### config.mk
export PLATFORM = ihp-sg13g2
export DESIGN_NAME = ack_pulse_responder
export DESIGN_NICKNAME = d
export VERILOG_FILES = /design/src/rtl/ack_resp_pkg.sv /design/src/rtl/ack_pend_counter.sv /design/src/rtl/ack_pulse_responder.sv
export SDC_FILE = /design/constraint.sdc
export NUM_CORES = 1
export LEC_CHECK = 0
export ABC_AREA = 1
export ABC_CLOCK_PERIOD_IN_PS = 1260
export BUFFER_PORTS_ARGS = -buffer_cell sg13g2_buf_2
export CAP_MARGIN = 20
export CORE_UTILIZATION = 35
export CTS_CLUSTER_DIAMETER = 30
export DETAILED_ROUTE_END_ITERATION = 12
export PLACE_DENSITY = 0.58
export SLEW_MARGIN = 20
export SYNTH_ARGS = -nofsm -noshare
export SYNTH_HDL_FRONTEND = slang
export SYNTH_SLANG_ARGS = --single-unit
### constraint.sdc
create_clock -name clk -period 1.26 [get_ports clk]
set_clock_uncertainty 0.15 [all_clocks]
set_input_delay 0 -clock clk [delete_from_list [all_inputs] [get_ports clk]]
set_output_delay 0 -clock clk [all_outputs]
set_load 0.005 [all_outputs]
### src/rtl/ack_resp_pkg.sv
// Shared definitions for the acknowledge-pulse responder.
//   state_e        : responder FSM states
//   *_DEF          : default parameter values
//   resp_len()     : cycles from first to last ack pulse of one response
package ack_resp_pkg;

    typedef enum logic [1:0] {
        ST_IDLE  = 2'd0,
        ST_PULSE = 2'd1,
        ST_GAP   = 2'd2,
        ST_QUIET = 2'd3
    } state_e;

    localparam int unsigned ACK_COUNT_DEF = 2;
    localparam int unsigned GAP_W_DEF     = 4;
    localparam int unsigned QUIET_DEF     = 1;
    localparam int unsigned PEND_W_DEF    = 3;

    // ack_count high cycles separated by (ack_count-1) gaps of 'gap' low cycles
    function automatic int unsigned resp_len(input int unsigned ack_count,
                                             input int unsigned gap);
        return ack_count + (ack_count - 1) * gap;
    endfunction

endpackage

### src/rtl/ack_pend_counter.sv
// Saturating pending-request counter with a sticky overflow flag.
//   clk, rst  : clock, asynchronous active-high reset
//   inc       : one new request to queue
//   dec       : one queued request taken for service
//   cnt       : number of queued requests
//   overflow  : sticky, set when inc arrives (without dec) at saturation
module ack_pend_counter
    import ack_resp_pkg::*;
#(
    parameter int unsigned W = PEND_W_DEF
) (
    input  logic         clk,
    input  logic         rst,
    input  logic         inc,
    input  logic         dec,
    output logic [W-1:0] cnt,
    output logic         overflow
);

    logic [W-1:0] cnt_q, cnt_d;
    logic         ovf_q, ovf_d;

    always_comb begin
        cnt_d = cnt_q;
        ovf_d = ovf_q;
        // inc and dec together cancel: one in, one out
        if (inc && !dec) begin
            if (cnt_q == '1) begin
                ovf_d = 1'b1;
            end else begin
                cnt_d = cnt_q + W'(1);
            end
        end else if (dec && !inc) begin
            if (cnt_q != '0) begin
                cnt_d = cnt_q - W'(1);
            end
        end
    end

    always_ff @(posedge clk or posedge rst) begin
        if (rst) begin
            cnt_q <= '0;
            ovf_q <= 1'b0;
        end else begin
            cnt_q <= cnt_d;
            ovf_q <= ovf_d;
        end
    end

    assign cnt      = cnt_q;
    assign overflow = ovf_q;

endmodule

### src/rtl/ack_pulse_responder.sv
// Receiver-side acknowledge responder. Every accepted tx_req is answered
// with ACK_COUNT single-cycle rx_ack pulses starting one cycle later,
// separated by gap_cfg low cycles and followed by QUIET low cycles.
// Requests arriving during a response are queued in a saturating counter.
//   clk, rst  : clock, asynchronous active-high reset
//   tx_req    : transmit request
//   gap_cfg   : low cycles between pulses, latched at response start
//   rx_ack    : registered acknowledge pulse
//   busy      : registered, high whenever the FSM is not idle
//   pend_cnt  : queued, unserviced requests
//   overflow  : sticky, a request was dropped at queue saturation
module ack_pulse_responder
    import ack_resp_pkg::*;
#(
    parameter int unsigned ACK_COUNT = ACK_COUNT_DEF,
    parameter int unsigned GAP_W     = GAP_W_DEF,
    parameter int unsigned QUIET     = QUIET_DEF,
    parameter int unsigned PEND_W    = PEND_W_DEF
) (
    input  logic              clk,
    input  logic              rst,
    input  logic              tx_req,
    input  logic [GAP_W-1:0]  gap_cfg,
    output logic              rx_ack,
    output logic              busy,
    output logic [PEND_W-1:0] pend_cnt,
    output logic              overflow
);

    localparam int unsigned     PC_W       = $clog2(ACK_COUNT + 1);
    localparam int unsigned     QC_W       = (QUIET > 1) ? $clog2(QUIET + 1) : 1;
    localparam logic [PC_W-1:0] PULSE_LAST = PC_W'(ACK_COUNT);
    localparam logic [QC_W-1:0] QUIET_LOAD = QC_W'(QUIET);

    state_e            state_q, state_d;
    logic [PC_W-1:0]   pulse_cnt_q, pulse_cnt_d;
    logic [GAP_W-1:0]  gap_ctr_q, gap_ctr_d;
    logic [GAP_W-1:0]  gap_lat_q, gap_lat_d;
    logic [QC_W-1:0]   quiet_ctr_q, quiet_ctr_d;
    logic              rx_ack_q, rx_ack_d;
    logic              busy_q, busy_d;

    logic              start;
    logic              req_avail;
    logic              pend_inc;
    logic              pend_dec;
    logic [PEND_W-1:0] pend_val;
    logic              pend_ovf;

    assign req_avail = tx_req || (pend_val != '0);

    always_comb begin
        state_d     = state_q;
        pulse_cnt_d = pulse_cnt_q;
        gap_ctr_d   = gap_ctr_q;
        gap_lat_d   = gap_lat_q;
        quiet_ctr_d = quiet_ctr_q;
        start       = 1'b0;

        unique case (state_q)
            ST_IDLE: begin
                if (tx_req) begin
                    start = 1'b1;
                end
            end
            ST_PULSE: begin
                if (pulse_cnt_q < PULSE_LAST) begin
                    if (gap_lat_q == '0) begin
                        state_d     = ST_PULSE;
                        pulse_cnt_d = pulse_cnt_q + PC_W'(1);
                    end else begin
                        state_d   = ST_GAP;
                        gap_ctr_d = gap_lat_q;
                    end
                end else if (QUIET != 0) begin
                    state_d     = ST_QUIET;
                    quiet_ctr_d = QUIET_LOAD;
                end else if (req_avail) begin
                    start = 1'b1;
                end else begin
                    state_d = ST_IDLE;
                end
            end
            ST_GAP: begin
                gap_ctr_d = gap_ctr_q - GAP_W'(1);
                if (gap_ctr_q <= GAP_W'(1)) begin
                    state_d     = ST_PULSE;
                    pulse_cnt_d = pulse_cnt_q + PC_W'(1);
                end
            end
            ST_QUIET: begin
                quiet_ctr_d = quiet_ctr_q - QC_W'(1);
                if (quiet_ctr_q <= QC_W'(1)) begin
                    if (req_avail) begin
                        start = 1'b1;
                    end else begin
                        state_d = ST_IDLE;
                    end
                end
            end
            default: state_d = ST_IDLE;
        endcase

        if (start) begin
            state_d     = ST_PULSE;
            pulse_cnt_d = PC_W'(1);
            gap_lat_d   = gap_cfg;
        end

        // outputs registered from the next state so they align with it
        rx_ack_d = (state_d == ST_PULSE);
        busy_d   = (state_d != ST_IDLE);
    end

    // A start with an empty queue consumes tx_req directly (IDLE start, or
    // a fresh request at the end of a response). A start with a non-empty
    // queue serves the oldest entry while any coincident tx_req is queued.
    assign pend_dec = start && (pend_val != '0);
    assign pend_inc = tx_req && !(start && (pend_val == '0));

    ack_pend_counter #(
        .W (PEND_W)
    ) u_pend (
        .clk      (clk),
        .rst      (rst),
        .inc      (pend_inc),
        .dec      (pend_dec),
        .cnt      (pend_val),
        .overflow (pend_ovf)
    );

    always_ff @(posedge clk or posedge rst) begin
        if (rst) begin
            state_q     <= ST_IDLE;
            pulse_cnt_q <= '0;
            gap_ctr_q   <= '0;
            gap_lat_q   <= '0;
            quiet_ctr_q <= '0;
            rx_ack_q    <= 1'b0;
            busy_q      <= 1'b0;
        end else begin
            state_q     <= state_d;
            pulse_cnt_q <= pulse_cnt_d;
            gap_ctr_q   <= gap_ctr_d;
            gap_lat_q   <= gap_lat_d;
            quiet_ctr_q <= quiet_ctr_d;
            rx_ack_q    <= rx_ack_d;
            busy_q      <= busy_d;
        end
    end

    assign rx_ack   = rx_ack_q;
    assign busy     = busy_q;
    assign pend_cnt = pend_val;
    assign overflow = pend_ovf;

endmodule

==> flow_summary_export.csv, run 1 <==
group,metric,value,unit
status,status,"finished, final reports clean",
critical_path,crit_type,"reg -> reg",
drt,avgRoutedWirePerCell,17.9,um
clock_network,numClockSinks,18,
sta,max_freq,0.852,GHz
synthesis,netlist_top_cells_area,"dfrbpq_1 52%, nand2_1 9.3%, nor2_1 5.9%",
clock_network,cts_buffers,5,
final_layout,drive_above_1_share,0.205,
synthesis,ys_ff_latch,18,
clock_network,h-tree-depth,2,
drt,first_pass_iters,4,
power_and_ir_drop,power.density,1230,nW/um2
sta,fin_crit_sh,0.932,
floorplan,die_h,105,um
placed_design,place.port_buffers,12,
final_layout,multi_input_area,724,um2
sta,hold_viol_final,0,
worst_hold_path,min_path_type,"reg -> reg",
grt,antenna_found_initial,0,
sta,min_period,1.17,ns
power_and_ir_drop,p_total,2480,uW
drt,remaining_drc_errors,0,
clock_network,root_buffer,"buf_4",
sta,max-slew-margin-rel,0.909,
drt,route.vias.total,786,
sta,setup_violations,0,
floorplan,row_count,18,
synthesis,synthesis.area,1710,um2
critical_path,path_buf_inv,2,
critical_path,crit_arrival,1.09,ns
synthesis,ys_seq_area_frac,0.516,
final_layout,layout_commonest_cell,"nand2_1",
drt,ant_nets,0,
drt,viasPerCell,5.38,
synthesis,synth_nets,125,
synthesis,postSynthAreaPerCell,14.5,um2
grt,grt.total_usage,0.0392,
clock_network,path_clk_slew,0.04,ns
floorplan,die_w,105,um
final_layout,fillers,310,
critical_path,crit_required,1.17,ns
final_layout,layout.nets,153,
grt,grt_max_degree,9,
floorplan,die-area,11000,um2
critical_path,cp-start-kind,"flop",
clock_network,post-cts-setup-buffer-count,0,
floorplan,taps,0,
sta,worst_slew_pin_slew,0.228,ns
run,cap_violations,0,
sta,rsz0062_at_grt,"false",
floorplan,design.core.area,4740,um2
critical_path,path_delay_family,"flip-flops",
final_layout,diodes,0,
critical_path,cpPeakStageDelay,0.26,ns
critical_path,crit_fanout,7,
synthesis,synth_top_cell_by_area,"dfrbpq_1",
floorplan,start_util,0.361,
final_layout,regArea,882,um2
sta,finalSetupTns,0,ns
power_and_ir_drop,power_leakage,0.178,uW
clock_network,cts_tree,"done",
power_and_ir_drop,ir_drop,23.6,mV
final_layout,syn_to_final_growth,18.3,%
grt,grt_pass1_vias,783,
drt,wl,2.61,mm
placed_design,gp_congestion,0.474,
sta,drv_fanout,0,
grt,overflow,0,
final_layout,final_cell_mix,"22 x nand2_1, 18 x dfrbpq_1, 17 x inv_1",
sta,slew_violations,0,
clock_network,clkLatencyLatePin,0.19,ns
critical_path,crit_path_cell_trace,"xor2_1 -> inv_2 -> nand2_2 -> buf_1 -> nor2_1 -> a21oi_1",
drt,first_iter_violations,47,
grt,grt_pass1_wl,4.53,mm
critical_path,cp-end-kind,"flop",
floorplan,io_pins,13,
critical_path,cpMaxStageDelayCell,"dfrbpq_1",
synthesis,synth_top_area_share,0.516,
clock_network,cts.path.max_buffers,2,
synthesis,postSynthCellCount,118,
synthesis,synth_cell_types,14,
synthesis,yosys_warnings,1,
placed_design,post-dp-hpwl,2.02,mm
-- state kept, by name, indices dropped and copies added (netlist names) --
| name | cells |
|---|---|
| rx_ack | 1 |
| u_pend.cnt | 3 |
| gap_ctr_q | 4 |
| state_q | 2 |
| u_pend.overflow | 1 |
| pulse_cnt_q | 2 |
| busy | 1 |
| gap_lat_q | 4 |
-- timing repair --
action | 4_1_cts | 5_1_grt
hold buffers | 6 | 0
gates resized for setup | 0 | 0
endpoints found under the setup margin | 0 | 1
hold endpoints to repair | 12 | 0
-- report_power, final --
group / switching, uW / internal (uW) / total (uW)
clock network: 132 / 150 / 283
logic: 536 / 369 / 905
registers: 128 / 1170 / 1290
total: 796 / 1690 / 2480
-- synthesized netlist by cell type, drive strengths merged --
master,number
inv,18
xnor2,3
dfrbpq,18
nand3,11
o21ai,6
nor3,1
nand2,29
nor2,17
xor2,2
a21oi,11
nand2b,2
-- stage by stage --
step / util / hold WS [ns] / worst slack (ns) / cell area [um2] / std cells
after floorplan: - / -0.0396 / 0.215 / 1710 / 118
after global placement: 0.389 / 0.0257 / 0.157 / 1840 / 133
after CTS: 0.427 / 0.139 / 0.0783 / 2020 / 146
after detailed placement: 0.389 / 0.0268 / 0.0916 / 1840 / 133
after global routing: 0.427 / 0.158 / 0.00280 / 2020 / 146
final: 0.427 / 0.138 / 0.0857 / 2020 / 146
-- worst paths after layout --
path                                       from              end  slack [ns]  cells after the start
max in group asynchronous                   rst    u_pend.cnt[1]        0.34                      4
worst max register to register       state_q[1]     gap_lat_q[0]        0.09                      6
worst max-delay path                 state_q[1]     gap_lat_q[0]        0.09                      6
worst min-delay path            u_pend.overflow  u_pend.overflow        0.14                      2
min in group asynchronous                   rst     gap_lat_q[3]        0.32                      3
worst min register to register  u_pend.overflow  u_pend.overflow        0.14                      2
-- area by class of cell --
type                       count  area share
inverter                      18      0.0512
clock buffer                   5      0.0359
multi-input combinational     82       0.358
sequential                    18       0.436
clock inverter                 2     0.00539
timing repair buffer          21       0.113
-- per-layer routing --
| layer | vias to the layer above | GRT usage | routed length [um] |
|---|---|---|---|
| Metal3 | 6 | 0.0574 | 1130 |
| Metal5 | - | 0 | 0 |
| Metal1 | 442 | - | - |
| Metal2 | 338 | 0.105 | 1460 |
| Metal4 | 0 | 0 | 23 |
-- cell families (layout without fill, tap and decap cells) --
family | Yosys count | in the layout | synth area share
AND/OR/NAND/NOR | 60 | 60 | 0.291
flip-flops | 18 | 18 | 0.516
buffers and inverters | 18 | 46 | 0.0605
AO/OA/AOI/OAI | 17 | 17 | 0.0902
XOR/XNOR | 5 | 5 | 0.0425
-- worst reg2reg max path, stage delays in order, from the launching register on --
cell and delay, ns:
dfrbpq_1 0.26, xor2_1 0.26, inv_2 0.08, nand2_2 0.09, buf_1 0.11, nor2_1 0.04
a21oi_1 0.07
(Power assumes the default switching activity.)
==> run 2, diff against run 1 <==
==> constraint.sdc (replaced) <==
create_clock -name clk -period 1.26 [get_ports clk]
set_clock_uncertainty 0.15 [all_clocks]
set_input_delay 0.252 -clock clk [delete_from_list [all_inputs] [get_ports clk]]
set_output_delay 0.252 -clock clk [all_outputs]
set_load 0.005 [all_outputs]
==> flow_summary_export.csv, run 2 (synthesis gave the netlist of run 1 again) <==
group,metric,value,unit
status,status,"finished, final reports clean",
grt,overflow,0,
worst_hold_path,min_path_type,"in -> reg",
floorplan,die_h,105,um
placed_design,place.port_buffers,12,
drt,first_pass_iters,3,
sta,max_freq,0.885,GHz
placed_design,post-dp-hpwl,2.01,mm
final_layout,diodes,0,
drt,route.vias.total,765,
sta,drv_fanout,0,
floorplan,start_util,0.361,
power_and_ir_drop,power_leakage,0.182,uW
grt,grt_pass1_wl,4.31,mm
final_layout,drive_above_1_share,0.234,
power_and_ir_drop,ir_drop,24.2,mV
sta,max-slew-margin-rel,0.937,
floorplan,taps,0,
clock_network,numClockSinks,18,
drt,avgRoutedWirePerCell,18.1,um
critical_path,crit_arrival,1.04,ns
drt,first_iter_violations,58,
final_layout,layout.nets,148,
sta,min_period,1.13,ns
final_layout,layout_commonest_cell,"nand2_1",
placed_design,gp_congestion,0.474,
final_layout,finish.instance_area,1940,um2
power_and_ir_drop,power.density,1280,nW/um2
sta,holdWs,0.0836,ns
floorplan,die-area,11000,um2
sta,fin_crit_sh,0.896,
sta,slew_violations,0,
clock_network,post-cts-setup-buffer-count,0,
sta,setup_violations,0,
clock_network,cts_tree,"done",
critical_path,crit_type,"reg -> reg",
placed_design,place_area,1840,um2
drt,ant_nets,0,
clock_network,root_buffer,"buf_4",
sta,setup_slack,0.130,ns
drt,metal2_length,1.35,mm
clock_network,clkLatencyLatePin,0.19,ns
critical_path,crit_fanout,7,
clock_network,path_clk_slew,0.04,ns
grt,grt.total_usage,0.0379,
critical_path,cp-end-kind,"flop",
drt,wl,2.55,mm
floorplan,design.core.area,4740,um2
final_layout,final_cell_mix,"22 x nand2_1, 18 x dfrbpq_1, 17 x inv_1",
placed_design,dp_cells,133,
grt,grt_pass1_vias,766,
final_layout,syn_to_final_growth,13.3,%
critical_path,cp-start-kind,"flop",
sta,rsz0062_at_grt,"false",
grt,antenna_found_initial,0,
run,cap_violations,0,
power_and_ir_drop,p_int,1690,uW
final_layout,fin_cells,141,
placed_design,place_ws,0.0826,ns
power_and_ir_drop,p_seq_frac,0.519,
grt,grt_max_degree,9,
clock_network,cts_buffers,5,
drt,route.metal4.wl,65,um
clock_network,cts_hold_buf,0,
drt,viasPerCell,5.43,
sta,worst_slew_pin_slew,0.157,ns
power_and_ir_drop,power_frac_clock,0.114,
floorplan,io_pins,13,
clock_network,cts.path.max_buffers,2,
drt,remaining_drc_errors,0,
critical_path,crit_required,1.17,ns
sta,hold_viol_final,0,
clock_network,cts_resized,0,
power_and_ir_drop,p_sw,795,uW
drt,metal3_length,1.14,mm
floorplan,die_w,105,um
sta,finalSetupTns,0,ns
clock_network,h-tree-depth,2,
floorplan,row_count,18,
power_and_ir_drop,pwr-share-comb,0.367,
power_and_ir_drop,p_sw_frac,0.320,
run 2: cell types whose count changed in the layout (fill, tap and decap cells not counted):
cell,previous run,this run
dlygate4sd3_1,6,0
buf_1,3,1
buf_2,12,15
run 2: layout make-up:
cell class                 instances  area [um2]
fill                             309        2800
sequential                        18         882
multi-input combinational         82         724
timing repair buffer              16         143
inverter                          18         103
clock buffer                       5        72.6
clock inverter                     2        10.9
run 2: worst paths after layout:
kind | startpoint | end | slack [ns] | cells after the start
worst min-delay path | gap_cfg[3] | gap_lat_q[3] | 0.08 | 3
max in group asynchronous | rst | u_pend.cnt[2] | 0.55 | 3
worst min register to register | u_pend.overflow | u_pend.overflow | 0.13 | 2
min in group asynchronous | rst | gap_lat_q[3] | 0.20 | 2
worst max register to register | u_pend.cnt[0] | gap_lat_q[1] | 0.13 | 8
worst max-delay path | u_pend.cnt[0] | gap_lat_q[1] | 0.13 | 8
run 2: power by group through the flow:
stage / Combinational, uW / Clock [uW] / Sequential (uW)
2_1_floorplan: 685 / 0 / 1280
3_3_place_gp: 889 / 0 / 1300
3_5_place_dp: 904 / 0 / 1300
4_1_cts: 913 / 295 / 1290
5_1_grt: 1050 / 321 / 1320
6_report: 912 / 283 / 1290
run 2: per-stage QoR:
step,utilization,total power [uW]
2_1_floorplan,-,1960
3_3_place_gp,0.389,2190
3_5_place_dp,0.389,2210
4_1_cts,0.407,2500
5_1_grt,0.409,2690
6_report,0.409,2490
run 2: worst max-delay path, cell delays in order (launching register included):
cell and delay, ns:
dfrbpq_1 0.22, nor2_2 0.11, nand2_1 0.09, nand2_1 0.06
nand2_1 0.08, nand2_2 0.09, buf_1 0.11, nor2_1 0.04
a21oi_1 0.07
run 2: routing by layer:
metal | vias up | track usage | share of wire
Metal3 | 10 | 0.0608 | 0.45
Metal1 | 431 | - | -
Metal2 | 324 | 0.0952 | 0.53
Metal5 | - | 0 | 0
Metal4 | 0 | 0 | 0.026
==> run 3, diff against run 2 <==
--- a/config.mk
+++ b/config.mk
@@ -16,4 +16,5 @@
 export SLEW_MARGIN = 20
 export SYNTH_ARGS = -nofsm -noshare
 export SYNTH_HDL_FRONTEND = slang
+export SYNTH_HIERARCHICAL = 1
 export SYNTH_SLANG_ARGS = --single-unit
==> flow_summary_export.csv, run 3 <==
group,metric,value,unit
status,status,"finished, final reports clean",
final_layout,fin_util,0.447,
critical_path,crit_arrival,1.16,ns
critical_path,cp-start-kind,"flop",
synthesis,synthesis.area,1860,um2
synthesis,postSynthCellCount,134,
floorplan,die-area,11600,um2
floorplan,row_count,18,
clock_network,cts.path.max_buffers,2,
drt,avgRoutedWirePerCell,17.0,um
synthesis,synth.mux.area_fraction,0.00977,
critical_path,r2r_slack,0.02,ns
synthesis,synthTopCellsByCount,"37 x nand2_1, 18 x dfrbpq_1, 18 x inv_1",
sta,finalSetupTns,0,ns
floorplan,taps,0,
synthesis,synth_compound_area_frac,0.0752,
critical_path,cp-end-kind,"flop",
drt,remaining_drc_errors,0,
grt,grt.total_usage,0.0389,
critical_path,crit_type,"reg -> reg",
critical_path,r2r-end,"u_pend/cnt[0]",
final_layout,diodes,0,
drt,viasPerCell,5.19,
power_and_ir_drop,ir_drop,7.13,mV
synthesis,synth_xor_area_frac,0.0234,
worst_hold_path,hold_end,"gap_lat_q[3]",
clock_network,cts_hold_buf,0,
final_layout,drive_above_1_share,0.289,
grt,antenna_found_initial,0,
clock_network,cts_buffers,5,
power_and_ir_drop,p_sw,937,uW
drt,ant_nets,0,
synthesis,synth_nets,141,
placed_design,place_area,2070,um2
grt,grt_pass1_vias,845,
final_layout,fillers,313,
synthesis,netlist_top_cells_area,"dfrbpq_1 47%, nand2_1 14%, inv_1 5.3%",
floorplan,die_w,108,um
clock_network,path_clk_slew,0.04,ns
final_layout,finish.instance_area,2200,um2
sta,drv_fanout,0,
synthesis,ys_ff_latch,18,
final_layout,layout_commonest_cell,"nand2_1",
drt,first_pass_iters,4,
sta,worst_slew_pin_slew,0.211,ns
placed_design,gp_congestion,0.471,
power_and_ir_drop,p_sw_frac,0.328,
sta,max_freq,0.804,GHz
power_and_ir_drop,p_seq_frac,0.463,
clock_network,h-tree-depth,2,
worst_hold_path,min_path_type,"in -> reg",
synthesis,synth-simple-area-share,0.336,
critical_path,r2r_cells,7,
floorplan,die_h,108,um
grt,grt_pass1_wl,4.79,mm
clock_network,clkLatencyLatePin,0.18,ns
synthesis,postSynthAreaPerCell,13.9,um2
floorplan,design.core.area,4930,um2
drt,wl,2.83,mm
final_layout,syn_to_final_growth,18.6,%
placed_design,post-dp-hpwl,2.22,mm
sta,min_period,1.24,ns
clock_network,root_buffer,"buf_4",
run,cap_violations,0,
synthesis,synth_top_area_share,0.475,
sta,holdWs,0.0936,ns
sta,setup_slack,0.0168,ns
final_layout,final_cell_mix,"33 x nand2_1, 20 x inv_1, 13 x dfrbpq_1, 13 x buf_2",
power_and_ir_drop,power_frac_clock,0.097,
clock_network,cts_tree,"done",
synthesis,ys.flop_type,"dfrbpq_1",
synthesis,synth_top_cell_by_area,"dfrbpq_1",
synthesis,synth_comb_area_leader,"simple AND/OR/NAND/NOR gates",
critical_path,crit_fanout,3,
power_and_ir_drop,pwr-share-comb,0.440,
sta,fin_crit_sh,0.987,
floorplan,start_util,0.377,
placed_design,place.port_buffers,12,
synthesis,synth_cell_types,21,
sta,slew_violations,0,
sta,hold_viol_final,0,
power_and_ir_drop,power.density,1300,nW/um2
placed_design,place_ws,-0.0226,ns
final_layout,layout.nets,173,
sta,setup_violations,0,
critical_path,reg2reg_from,"state_q[0]",
critical_path,crit_required,1.18,ns
floorplan,io_pins,13,
grt,grt_max_degree,9,
drt,route.vias.total,861,
synthesis,yosys_warnings,4,
synthesis,synth.most_common_cell,"nand2_1",
clock_network,numClockSinks,18,
sta,rsz0062_at_grt,"true",
synthesis,ys_seq_area_frac,0.475,
power_and_ir_drop,p_int,1920,uW
power_and_ir_drop,power_leakage,0.180,uW
drt,first_iter_violations,56,
sta,max-slew-margin-rel,0.916,
worst_hold_path,min-delay-start,"gap_cfg[3]",
worst_hold_path,hold_depth,3,
grt,overflow,0,
==> run 3: logic make-up (layout without fill, tap and decap cells) <==
family | after synthesis | after routing
mux | 1 | 1
buf+inv | 22 | 54
flops | 18 | 18
xor+xnor | 3 | 3
simple gates | 75 | 75
compound gates | 15 | 15
==> run 3: layout make-up <==
cell class | count | area (um2) | share of cell area
Inverter | 21 | 127 | 0.0577
Multi-Input combinational cell | 94 | 856 | 0.389
Clock buffer | 5 | 72.6 | 0.0329
Sequential cell | 18 | 891 | 0.404
Timing Repair Buffer | 26 | 245 | 0.111
Clock inverter | 2 | 10.9 | 0.00494
==> run 3: timing repair <==
item	4_1_cts	5_1_grt
resized for setup	1	6
pin swaps	5	6
gates cloned	0	0
setup endpoints to repair	3	9
setup buffers	1	2
==> run 3: stage by stage <==
| step | instances | power, uW |
|---|---|---|
| CTS | 164 | 2800 |
| floorplan | 134 | 2230 |
| finish | 166 | 2860 |
| global route | 166 | 3110 |
| detailed placement | 156 | 2510 |
| global placement | 156 | 2470 |
==> run 3: critical path: stages (launching register included) <==
cell	delay, ns
dfrbpq_2	0.19
nor2b_2	0.09
nor2_2	0.09
nand2_2	0.07
nor2_2	0.11
xor2_1	0.15
nand3_1	0.16
xnor2_1	0.12
==> run 3: worst max path at each step <==
stage / from / to / slack, ns / cells past startpoint
finish: state_q[0] / u_pend/cnt[0] / 0.02 / 7
detailed placement: state_q[0] / u_pend/cnt[0] / -0.02 / 6
global placement: state_q[0] / u_pend/cnt[0] / 0.02 / 7
CTS: state_q[0] / u_pend/cnt[0] / 0.003 / 7
floorplan: state_q[1] / u_pend/cnt[0] / -0.04 / 12
global route: state_q[0] / u_pend/cnt[2] / -0.07 / 8
==> run 3: routing by layer <==
metal | routed length (um) | track usage | up-vias | share of wire
Metal4 | 37 | 0 | 0 | 0.013
Metal5 | 0 | 0 | - | 0
Metal1 | - | - | 492 | -
Metal2 | 1590 | 0.0978 | 357 | 0.56
Metal3 | 1200 | 0.0620 | 12 | 0.42
==> run 3: power by group through the flow <==
stage	Combinational (uW)	Sequential [uW]	Clock, uW
floorplan	894	1330	0
global placement	1150	1320	0
detailed placement	1180	1330	0
CTS	1190	1320	287
global route	1440	1350	315
finish	1260	1320	277
